==> config.mk <==
export PLATFORM = ihp-sg13g2
export DESIGN_NAME = alu_lhs_shift_sequencer_flat
export DESIGN_NICKNAME = d
export VERILOG_FILES = /design/src/rtl/alu_lhs_shift_sequencer_if.sv /design/src/rtl/alu_lhs_shift_sequencer.sv /design/src/flat_wrapper.sv
export SDC_FILE = /design/constraint.sdc
export NUM_CORES = 1
export LEC_CHECK = 0
export ABC_CLOCK_PERIOD_IN_PS = 1000
export BUFFER_PORTS_ARGS = -buffer_cell sg13g2_buf_2
export CAP_MARGIN = 15
export CORE_MARGIN = 22
export CORE_UTILIZATION = 47
export DETAILED_ROUTE_END_ITERATION = 10
export GPL_TIMING_DRIVEN = 0
export PLACE_DENSITY = 0.76
export REMOVE_ABC_BUFFERS = 1
export SLEW_MARGIN = 20
export SYNTH_ARGS = -nofsm -noshare
export SYNTH_HDL_FRONTEND = slang
export SYNTH_SLANG_ARGS = --single-unit
==> constraint.sdc <==
create_clock -name AluClock -period 1 [get_ports AluClock]
set_clock_uncertainty 0.1 [all_clocks]
set_input_delay 0.2 -clock AluClock [delete_from_list [all_inputs] [get_ports AluClock]]
set_output_delay 0.2 -clock AluClock [all_outputs]
set_load 0.02 [all_outputs]
==> src/rtl/alu_lhs_shift_sequencer_if.sv <==
// Request/response and LHS-unit control bundle for the multi-bit shift sequencer.
interface alu_lhs_shift_sequencer_if #(
    parameter int unsigned CNT_W = 3
);
    logic             start;
    logic             dir;
    logic [1:0]       mode;
    logic [CNT_W-1:0] count;
    logic [7:0]       operand;
    logic             carry_in;
    logic             busy;
    logic             done;
    logic [7:0]       result;
    logic             carry_out;

    logic [7:0]       lhs;
    logic             ac4_lhs0;
    logic             ac5_lhs1;
    logic             lcarry_in;
    logic [7:0]       shift;
    logic             lcarry_out;

    // Requester plus LHS unit side.
    modport master (
        output start, dir, mode, count, operand, carry_in, shift, lcarry_out,
        input  busy, done, result, carry_out, lhs, ac4_lhs0, ac5_lhs1, lcarry_in
    );

    // Sequencer side.
    modport slave (
        input  start, dir, mode, count, operand, carry_in, shift, lcarry_out,
        output busy, done, result, carry_out, lhs, ac4_lhs0, ac5_lhs1, lcarry_in
    );
endinterface

==> src/rtl/alu_lhs_shift_sequencer.sv <==
// Breaks one multi-bit shift/rotate request into single-bit LHS unit operations,
// feeding each registered result back as the next operand.
module alu_lhs_shift_sequencer #(
    parameter int unsigned CNT_W = 3
) (
    input logic                          AluClock,
    input logic                          Reset,
    alu_lhs_shift_sequencer_if.slave     bus
);
    typedef enum logic [1:0] {StIdle, StIssue, StCapture, StDone} state_t;

    state_t           state_q;
    logic [7:0]       work_q;
    logic             carry_q;
    logic [CNT_W-1:0] cnt_q;
    logic             dir_q;
    logic [1:0]       mode_q;
    logic [1:0]       sel_q;
    logic             lcin_q;
    logic             done_q;
    logic [7:0]       result_q;
    logic             carry_out_q;

    // Operand/carry that the next ISSUE cycle will present, used to precompute its carry-in.
    logic [7:0] nxt_work;
    logic       nxt_carry;
    logic       nxt_dir;
    logic [1:0] nxt_mode;
    logic       nxt_lcin;

    always_comb begin
        nxt_work  = bus.shift;
        nxt_carry = bus.lcarry_out;
        nxt_dir   = dir_q;
        nxt_mode  = mode_q;
        if (state_q == StIdle) begin
            nxt_work  = bus.operand;
            nxt_carry = bus.carry_in;
            nxt_dir   = bus.dir;
            nxt_mode  = bus.mode;
        end
        case (nxt_mode)
            2'b01:   nxt_lcin = nxt_carry;
            2'b10:   nxt_lcin = nxt_dir ? nxt_work[0] : nxt_work[7];
            2'b11:   nxt_lcin = nxt_dir ? nxt_work[7] : 1'b0;
            default: nxt_lcin = 1'b0;
        endcase
    end

    always_ff @(posedge AluClock) begin
        if (Reset) begin
            state_q     <= StIdle;
            work_q      <= '0;
            carry_q     <= 1'b0;
            cnt_q       <= '0;
            dir_q       <= 1'b0;
            mode_q      <= 2'b00;
            sel_q       <= 2'b00;
            lcin_q      <= 1'b0;
            done_q      <= 1'b0;
            result_q    <= '0;
            carry_out_q <= 1'b0;
        end else begin
            done_q <= 1'b0;
            sel_q  <= 2'b00;
            lcin_q <= 1'b0;
            case (state_q)
                StIdle: begin
                    if (bus.start) begin
                        work_q  <= bus.operand;
                        carry_q <= bus.carry_in;
                        cnt_q   <= bus.count;
                        dir_q   <= bus.dir;
                        mode_q  <= bus.mode;
                        if (bus.count != '0) begin
                            state_q <= StIssue;
                            sel_q   <= bus.dir ? 2'b10 : 2'b01;
                            lcin_q  <= nxt_lcin;
                        end else begin
                            state_q     <= StDone;
                            done_q      <= 1'b1;
                            result_q    <= bus.operand;
                            carry_out_q <= bus.carry_in;
                        end
                    end
                end
                StIssue: state_q <= StCapture;
                StCapture: begin
                    work_q  <= bus.shift;
                    carry_q <= bus.lcarry_out;
                    cnt_q   <= cnt_q - 1'b1;
                    if (cnt_q == CNT_W'(1)) begin
                        state_q     <= StDone;
                        done_q      <= 1'b1;
                        result_q    <= bus.shift;
                        carry_out_q <= bus.lcarry_out;
                    end else begin
                        state_q <= StIssue;
                        sel_q   <= dir_q ? 2'b10 : 2'b01;
                        lcin_q  <= nxt_lcin;
                    end
                end
                default: state_q <= StIdle;
            endcase
        end
    end

    assign bus.lhs       = work_q;
    assign bus.ac4_lhs0  = sel_q[0];
    assign bus.ac5_lhs1  = sel_q[1];
    assign bus.lcarry_in = lcin_q;
    assign bus.busy      = (state_q != StIdle);
    assign bus.done      = done_q;
    assign bus.result    = result_q;
    assign bus.carry_out = carry_out_q;

    logic unused_carry;
    assign unused_carry = carry_q;
endmodule

==> src/flat_wrapper.sv <==
// flat-port wrapper written by rule: the top's interface ports become plain ports
module alu_lhs_shift_sequencer_flat 
#(
    parameter int unsigned CNT_W = 3
)
  (AluClock, Reset, bus_start, bus_dir, bus_mode, bus_count, bus_operand, bus_carry_in, bus_shift, bus_lcarry_out, bus_busy, bus_done, bus_result, bus_carry_out, bus_lhs, bus_ac4_lhs0, bus_ac5_lhs1, bus_lcarry_in);
  alu_lhs_shift_sequencer_if #(.CNT_W(CNT_W)) bus_i ();
  input logic AluClock;
  input logic Reset;
  input wire logic [$bits(bus_i.start)-1:0] bus_start;
  input wire logic [$bits(bus_i.dir)-1:0] bus_dir;
  input wire logic [$bits(bus_i.mode)-1:0] bus_mode;
  input wire logic [$bits(bus_i.count)-1:0] bus_count;
  input wire logic [$bits(bus_i.operand)-1:0] bus_operand;
  input wire logic [$bits(bus_i.carry_in)-1:0] bus_carry_in;
  input wire logic [$bits(bus_i.shift)-1:0] bus_shift;
  input wire logic [$bits(bus_i.lcarry_out)-1:0] bus_lcarry_out;
  output wire logic [$bits(bus_i.busy)-1:0] bus_busy;
  output wire logic [$bits(bus_i.done)-1:0] bus_done;
  output wire logic [$bits(bus_i.result)-1:0] bus_result;
  output wire logic [$bits(bus_i.carry_out)-1:0] bus_carry_out;
  output wire logic [$bits(bus_i.lhs)-1:0] bus_lhs;
  output wire logic [$bits(bus_i.ac4_lhs0)-1:0] bus_ac4_lhs0;
  output wire logic [$bits(bus_i.ac5_lhs1)-1:0] bus_ac5_lhs1;
  output wire logic [$bits(bus_i.lcarry_in)-1:0] bus_lcarry_in;
  assign bus_i.start = bus_start;
  assign bus_i.dir = bus_dir;
  assign bus_i.mode = bus_mode;
  assign bus_i.count = bus_count;
  assign bus_i.operand = bus_operand;
  assign bus_i.carry_in = bus_carry_in;
  assign bus_i.shift = bus_shift;
  assign bus_i.lcarry_out = bus_lcarry_out;
  assign bus_busy = bus_i.busy;
  assign bus_done = bus_i.done;
  assign bus_result = bus_i.result;
  assign bus_carry_out = bus_i.carry_out;
  assign bus_lhs = bus_i.lhs;
  assign bus_ac4_lhs0 = bus_i.ac4_lhs0;
  assign bus_ac5_lhs1 = bus_i.ac5_lhs1;
  assign bus_lcarry_in = bus_i.lcarry_in;
  alu_lhs_shift_sequencer #(.CNT_W(CNT_W)) u_core (.AluClock(AluClock), .Reset(Reset), .bus(bus_i));
endmodule
==> results of run 1 <==
-- cells by family after synthesis --
group,Yosys count
flops,29
buf+inv,17
compound gates,30
mux,11
simple gates,86
other cells,1
-- power by group --
part | internal, mW | switching (mW)
Sequential | 1.67 | 0.0393
Clock | 0.338 | 0.313
Combinational | 0.252 | 0.269
-- path summary, 6_finish.rpt --
check / start / end / slack, ps / depth (start not counted)
setup / recovery: bus_start / u_core.bus.lhs[1]$_SDFFE_PP0P_ / -190 / 7
hold / removal: bus_mode[0] / u_core.mode_q[0]$_SDFFE_PP0P_ / 70 / 3
setup reg to reg: u_core.state_q[0]$_SDFFE_PP0P_ / u_core.bus.lhs[1]$_SDFFE_PP0P_ / -160 / 6
hold reg to reg: u_core.mode_q[0]$_SDFFE_PP0P_ / u_core.mode_q[0]$_SDFFE_PP0P_ / 200 / 2
-- per-layer routing --
| metal | part of all wire, % | wire length [um] | up-vias | GRT usage [%] |
|---|---|---|---|---|
| Metal3 | 39 | 3140 | 119 | 10.1 |
| Metal5 | 0.098 | 8 | - | 0 |
| Metal2 | 51 | 4170 | 801 | 19.5 |
| Metal4 | 10 | 818 | 4 | 0.427 |
| Metal1 | - | - | 851 | - |
-- area by class of cell --
cell class	instances	area, sq um
Tie cell	29	210
Inverter	6	45.4
Clock inverter	3	16.3
Sequential cell	29	1420
Multi-Input combinational cell	127	1420
Clock buffer	9	131
Timing Repair Buffer	94	1040
Fill cell	255	1620
-- repair_timing --
action / CTS / global route
endpoints found under the setup margin: 28 / 28
hold endpoints to repair: 0 / 0
pin swaps: 13 / 12
gates resized for setup: 45 / 28
setup buffers: 28 / 7
-- per-stage QoR --
| step | instance area, sq um | util (%) | setup slack, ps | power (mW) |
|---|---|---|---|---|
| global route | 4290 | 72.6 | -236 | 2.97 |
| detailed placement | 3460 | 58.5 | -414 | 2.08 |
| global placement | 3360 | 56.8 | -499 | 2.06 |
| CTS | 4070 | 68.8 | -103 | 2.80 |
| finish | 4290 | 72.6 | -188 | 2.88 |
| floorplan | 2920 | - | -157 | 1.93 |
-- cell usage after synthesis, drive strengths merged --
cell	count	share of area, %
nor2b	2	0.75
nand2	5	1.3
a22oi	2	0.75
a21o	1	0.44
nor2	28	7.3
tiehi	1	0.25
nand2b	4	1.3
inv	6	1.1
o21ai	4	1.3
nand3	13	4.1
buf	11	5.8
or2	2	0.75
and2	1	0.31
and3	2	0.88
a21oi	19	6.0
a221oi	4	2.0
nor3	29	9.6
mux2	11	7.0
dfrbpq	29	49
-- registers in the layout, summed over array words and instances, names as in the netlist --
name and count:
u_core.bus.carry_out 1, u_core.bus.done 1, u_core.bus.lcarry_in 1, u_core.bus.lhs 8, u_core.bus.result 8, u_core.cnt_q 3, u_core.dir_q 1, u_core.mode_q 2
u_core.sel_q 2, u_core.state_q 2
-- critical path: stages --
cell    delay (ps)
buf_2           80
buf_1          150
nor2_1         190
or2_2          160
buf_2          150
nor2_1          70
nor3_1         160
==> flow_metrics.tcl, run 1 <==
set metrics [dict create \
    syn2layout_area_growth_pct 48.8 \
    gr-total-overflow 0 \
    grt_pass1_vias 1683 \
    antenna_found_initial 0 \
    grt_first_pass_wirelength_um 11300 \
    seq_area_frac_synth_pct 49.2 \
    clock-sinks 29 \
    row_count 20 \
    viasPerCell 5.98 \
    synth-compound-area-share_pct 10.4 \
    finalNonFillerCells 297 \
    p_leak_nw 137 \
    layout_common_cells "buf_2 (54), tiehi (29), dfrbpq_1 (27)" \
    worstMarginPinSlew_ps 225 \
    gp_congestion 0.511 \
    max-vdd-ir-drop_v 0.00551 \
    drive_gt1_share_pct 40.4 \
    ant_nets 0 \
    period_minus_slack_ps 1190 \
    status "complete, but fails checks" \
    timing.fmax_ghz 0.842 \
    path_clk_slew_ps 40 \
    start_util_pct 48.8 \
    drt_iter0_drc 230 \
    grt_start_max_net_pins 9 \
    core_sq_um 5910 \
    synthSimpleGateAreaFrac_pct 26.2 \
    fp.dieW_um 122 \
    synth-seq-cells 29 \
    period_share_pct 119 \
    grt_util_all_layers_pct 7.17 \
    antenna_cells 0 \
    firstDrtPassIters 4 \
    routedWlPerCell_um 27.4 \
    die_y_um 122 \
    clk_latency_ps 220 \
    hp-class "primary input to flop" \
    vias 1775 \
    drv_fanout 0 \
    hold_viol 0 \
    cap_viol_max_count 0 \
    syn_avg_cell_area_sq_um 16.6 \
    synth_comb_area_leader "simple AND/OR/NAND/NOR gates" \
    fp.dieArea_sq_um 15000 \
    crit_type "primary input to flop" \
    crit_path_end_kind "flop" \
    ctsRootBufferMaster "buf_4" \
    powerDensity_nw_per_um2 671 \
    synth_cells 174 \
    worstPathArrival_ps 1150 \
    yosys_warnings 1 \
    syn_area_sq_um 2890 \
    startpoint_type "primary input" \
    dp_hpwl_um 5100 \
    layout_setup_ws_ps -188 \
    tns_ps -1940 \
    drt_wl_total_um 8140 \
    cp.required_ps 970 \
    finalSetupViolations 25 \
    clockBufferDepth 2 \
    drc 0 \
    failed_checks "setup timing" \
    io_pins 49 \
    dp_cells 253 \
    synth-xor-area-share_pct 0 \
    ys_types 26 \
    hold_buffers 0 \
    htreeDepth 3 \
    muxShareOfSynthArea_pct 6.98 \
    slew_viol_final 0 \
    port_buffers 48 \
    relSlewSlack_pct 91.0 \
    cts_tree "done" \
    rsz0062_at_grt "yes" \
    fin_nets 323 \
    path_max_fanout 8 \
    final_common_cell "buf_2" \
    holdWs_ps 68.2 \
    well_tap_count 0 \
    cts_buffers 9 \
]
No activity file was read; power rests on OpenSTA's default activity.
==> inputs of run 2 (changes only) <==
- CTS_BUF_LIST: default -> sg13g2_buf_8
- SKIP_LAST_GASP: default -> 1
==> run 2 against run 1 <==
  * The run still ends with setup timing unresolved
  * Largest cell class unchanged
  * Clock power grew 57%
  * Via count shrank 0.62%
  * Die area is the same
  * Power grew 13%
  * Design area grew 1.9%
  * Largest power group unchanged
  * Hold slack gained 49 ps
  * Routed wire length shrank 1.5%
  * Count of clock-buffer cells in the layout is the same
==> flow_metrics.tcl, run 2 (synthesized netlist as in run 1, its figures left out) <==
set metrics [dict create \
    port_buffers 48 \
    path_max_fanout 5 \
    startpoint_type "flop" \
    grt_util_all_layers_pct 6.74 \
    clockBufferDepth 2 \
    rsz0062_at_grt "yes" \
    cts_tree "done" \
    preCtsSetupSlack_ps -414 \
    die_y_um 122 \
    drt_iter0_drc 110 \
    cts_buffers 9 \
    clock-sinks 29 \
    drive_gt1_share_pct 39.6 \
    drc 0 \
    gp_congestion 0.511 \
    finalPower_mw 3.25 \
    powerDensity_nw_per_um2 743 \
    dp_hpwl_um 5100 \
    hold_buffers 0 \
    well_tap_count 0 \
    path_cells "buf_1, buf_1, nor2_2, nand3_1, buf_4, a221oi_1, nor3_1" \
    worstMarginPinSlew_ps 218 \
    crit_path_end_kind "flop" \
    firstDrtPassIters 4 \
    hp-class "primary input to flop" \
    max-vdd-ir-drop_v 0.00761 \
    drv_fanout 0 \
    crit_path_top_delay_cell "a221oi_1" \
    antenna_cells 0 \
    status "complete, but fails checks" \
    start_util_pct 48.8 \
    clk_latency_ps 170 \
    path_buf_inv 3 \
    row_count 20 \
    fp.dieW_um 122 \
    timing.fmax_ghz 0.808 \
    antenna_found_initial 0 \
    gr-total-overflow 0 \
    io_pins 49 \
    crit_top_cell "buf_1" \
    relSlewSlack_pct 91.3 \
    drt_wl_total_um 8010 \
    finalSetupViolations 26 \
    layout_setup_ws_ps -238 \
    fp.dieArea_sq_um 15000 \
    grt_start_max_net_pins 9 \
    ctsRootBufferMaster "buf_8" \
    reg2regPathDepth 7 \
    ant_nets 0 \
    worstPathArrival_ps 1180 \
    core_sq_um 5910 \
    vias 1764 \
    layout_common_cells "buf_2 (54), buf_1 (32), tiehi (29)" \
    slew_viol_final 0 \
    grt_first_pass_wirelength_um 10500 \
    cap_viol_max_count 0 \
    period_share_pct 124 \
    final_common_cell "buf_2" \
    cp.required_ps 940 \
    syn2layout_area_growth_pct 51.7 \
    viasPerCell 5.82 \
    period_minus_slack_ps 1240 \
    crit_type "flop to flop" \
    failed_checks "setup timing" \
    path_depth 7 \
    hold_depth 3 \
    cp_top_family "simple AND/OR/NAND/NOR gates" \
    max_stage_delay_ps 210 \
    grt_pass1_vias 1619 \
    htreeDepth 3 \
    fin_nets 329 \
    hold_viol 0 \
    path_clk_slew_ps 30 \
    routedWlPerCell_um 26.4 \
    p_leak_nw 135 \
]
run 2: power by group:
group          switching [mW]  total (mW)  internal, mW
Combinational           0.273       0.516         0.243
Clock                   0.353        1.02         0.667
Sequential             0.0408        1.72          1.67
Total                   0.667        3.25          2.58
run 2: area by class of cell:
cell class / instances / area (sq um)
clock buffer: 9 / 212
inverter: 6 / 45.4
tie: 29 / 210
multi-input combinational: 127 / 1420
clock inverter: 3 / 16.3
sequential: 29 / 1420
fill: 248 / 1540
timing repair buffer: 100 / 1050
run 2: path summary, 6_finish.rpt:
path | startpoint | slack (ps) | to
hold / removal | bus_mode[0] | 120 | u_core.mode_q[0]$_SDFFE_PP0P_
setup reg to reg | u_core.state_q[1]$_SDFFE_PP0P_ | -240 | u_core.bus.carry_out$_SDFFE_PP0P_
setup / recovery | u_core.state_q[1]$_SDFFE_PP0P_ | -240 | u_core.bus.carry_out$_SDFFE_PP0P_
hold reg to reg | u_core.mode_q[0]$_SDFFE_PP0P_ | 200 | u_core.mode_q[0]$_SDFFE_PP0P_
run 2: metal layers:
layer,up-vias,GRT usage [%],wire [um]
Metal1,861,-,-
Metal4,0,0.492,523
Metal5,-,0,0
Metal2,810,17.8,4360
Metal3,93,9.79,3130
run 2: worst register-to-register path: stages (launching register included):
cell and delay [ps]:
dfrbpq_2 190, buf_1 80, buf_1 70, nor2_2 100
nand3_1 150, buf_4 140, a221oi_1 210, nor3_1 70
run 2: per-stage QoR:
| stage | util [%] | instance area [sq um] | hold WS (ps) | std cells | TNS, ps |
|---|---|---|---|---|---|
| 5_1_grt | 74.0 | 4380 | 114 | 303 | -3890 |
| 3_3_place_gp | 56.8 | 3360 | 189 | 239 | -7190 |
| 2_1_floorplan | - | 2920 | 153 | 191 | -1600 |
| 6_report | 74.0 | 4380 | 117 | 303 | -2630 |
| 3_5_place_dp | 58.5 | 3460 | 196 | 253 | -8300 |
| 4_1_cts | 69.1 | 4090 | 114 | 285 | -548 |
run 2: timing repair:
action	in CTS	in global routing
endpoints found under the setup margin	28	25
pin swaps	7	12
setup buffers	24	21
resized for setup	47	28
gates cloned	0	0
==> inputs of run 3 (changes only) <==
- ABC_AREA: default -> 1
- PLACE_DENSITY: 0.76 -> 0.77
==> run 3 against run 2 <==
  * The run still ends with setup timing unresolved
  * First-iteration DRC count fell by 26%
  * Hold slack got worse by 31 ps
  * Register-to-register slack improved by 90 ps
  * Critical path type unchanged
  * Largest cell class unchanged
  * Highest routed layer is now Metal5
==> flow_metrics.tcl, run 3 <==
set metrics [dict create \
    status "complete, but fails checks" \
    failed_checks "setup timing" \
    rsz0062_at_grt "yes" \
    powerDensity_nw_per_um2 774 \
    period_minus_slack_ps 1150 \
    hold_buffers 0 \
    drv_fanout 0 \
    start_util_pct 47.6 \
    crit_path_end_kind "flop" \
    path_clk_slew_ps 30 \
    drt_wl_total_um 6630 \
    grt_first_pass_wirelength_um 9670 \
    timing.fmax_ghz 0.868 \
    gp_congestion 0.505 \
    io_pins 49 \
    hold_viol 0 \
    well_tap_count 0 \
    drt_iter0_drc 81 \
    grt_util_all_layers_pct 6.23 \
    worstPathArrival_ps 1100 \
    final_common_cell "buf_2" \
    seq_area_frac_synth_pct 51.7 \
    firstDrtPassIters 4 \
    fin_util_pct 71.5 \
    synth-seq-cells 29 \
    layout_setup_ws_ps -152 \
    core_sq_um 5770 \
    clk_latency_ps 170 \
    crit_type "flop to flop" \
    ctsRootBufferMaster "buf_8" \
    cts_tree "done" \
    path_max_fanout 4 \
    drc 0 \
    max-vdd-ir-drop_v 0.00458 \
    period_share_pct 115 \
    hp-class "primary input to flop" \
    fillCellCount 285 \
    finalSetupViolations 23 \
    tns_ps -1510 \
    cts_buffers 9 \
    synth_cells 185 \
    slew_viol_final 0 \
    reg2reg_slack_ps -150 \
    startpoint_type "flop" \
    yosys.area.top_type "dfrbpq_1" \
    worstMarginPinSlew_ps 318 \
    syn2layout_area_growth_pct 50.2 \
    vias 1556 \
    synth.area.top_cells "dfrbpq_1 (52%), a21oi_1 (11%), o21ai_1 (9.9%)" \
    layout_common_cells "buf_2 (55), inv_1 (32), o21ai_1 (30)" \
    fp.dieArea_sq_um 14500 \
    finalNonFillerCells 304 \
    ant_nets 0 \
    die_y_um 120 \
    cp.required_ps 940 \
    fin_nets 330 \
    row_count 20 \
    drive_gt1_share_pct 32.9 \
    clock-sinks 29 \
    cap_viol_max_count 0 \
    ys.flop_type "dfrbpq_1" \
    p_leak_nw 132 \
    grt_pass1_vias 1521 \
    syn_avg_cell_area_sq_um 14.8 \
    routedWlPerCell_um 21.8 \
    relSlewSlack_pct 87.3 \
    port_buffers 48 \
    reg2regPathDepth 9 \
    dp_cells 268 \
    syn_area_sq_um 2750 \
    netlist_top_cells_count "a21oi_1 (32), inv_1 (31), o21ai_1 (30)" \
    fp.dieW_um 120 \
    yosys_warnings 1 \
    ys_types 19 \
    hold_depth 2 \
    synth_top_area_share_pct 51.7 \
    grt_start_max_net_pins 9 \
    regArea_sq_um 1420 \
    viasPerCell 5.12 \
    multi_input_area_sq_um 1130 \
    htreeDepth 3 \
    dp_hpwl_um 4680 \
    gr-total-overflow 0 \
    antenna_found_initial 0 \
    yosysMostFrequentCell "a21oi_1" \
    antenna_cells 0 \
    clockBufferDepth 2 \
]
==> run 3: through the flow <==
step	area, sq um	hold WS, ps	total power [mW]	setup slack (ps)
2_1_floorplan	2890	153	1.92	-216
3_3_place_gp	3320	176	2.04	-554
3_5_place_dp	3430	180	2.06	-565
4_1_cts	3920	75.3	3.15	-63.9
5_1_grt	4130	91.6	3.31	-173
6_report	4130	86.1	3.19	-152
==> run 3: kinds of logic after synthesis <==
| kind of cell | count (synthesis) | share of synthesized area [%] |
|---|---|---|
| AND/OR/NAND/NOR | 46 | 13.7 |
| multiplexers | 7 | 4.62 |
| buffers and inverters | 40 | 9.18 |
| AO/OA/AOI/OAI | 62 | 20.5 |
| other | 1 | 0.264 |
| flip-flops | 29 | 51.7 |
==> run 3: what timing repair did <==
item | in CTS | in global routing
gates resized for setup | 32 | 19
endpoints found under the setup margin | 29 | 26
setup buffers | 15 | 12
pin swaps | 15 | 12
hold endpoints to repair | 0 | 0
==> run 3: path summary, 6_finish.rpt <==
kind,start,endpoint
hold / removal,Reset,u_core.cnt_q[1]$_SDFFE_PP0P_
hold reg to reg,u_core.bus.lhs[6]$_SDFFE_PP0P_,u_core.bus.lhs[6]$_SDFFE_PP0P_
setup / recovery,u_core.state_q[1]$_SDFFE_PP0P_,u_core.bus.lcarry_in$_SDFF_PP0_
setup reg to reg,u_core.state_q[1]$_SDFFE_PP0P_,u_core.bus.lcarry_in$_SDFF_PP0_
==> run 3: layout make-up <==
class | count | share of cell area (%)
Sequential cell | 29 | 34.5
Multi-Input combinational cell | 115 | 27.4
Timing Repair Buffer | 86 | 22.7
Clock buffer | 9 | 5.15
Tie cell | 29 | 5.10
Inverter | 33 | 4.71
Clock inverter | 3 | 0.396
==> run 3: per-layer routing <==
layer	share of wire [%]	routed length (um)	GRT usage, %	vias up
Metal1	-	-	-	833
Metal2	57	3790	17.1	670
Metal3	40	2630	8.89	51
Metal4	3.2	210	0	2
Metal5	0.030	2	0	-
==> run 3: report_power, final <==
group	switching, mW	total [mW]	internal [mW]
logic	0.258	0.482	0.224
clock network	0.340	1.01	0.667
registers	0.0293	1.70	1.67
total	0.628	3.19	2.57
==> run 3: critical path, cell delays in order (launching register included) <==
cell and delay, ps:
dfrbpq_2 200, nor2_2 100, buf_8 100, inv_1 60
nand2_1 60, nand2_1 90, nand2_1 70, nand3_1 130
nand2_2 60, a21oi_2 60
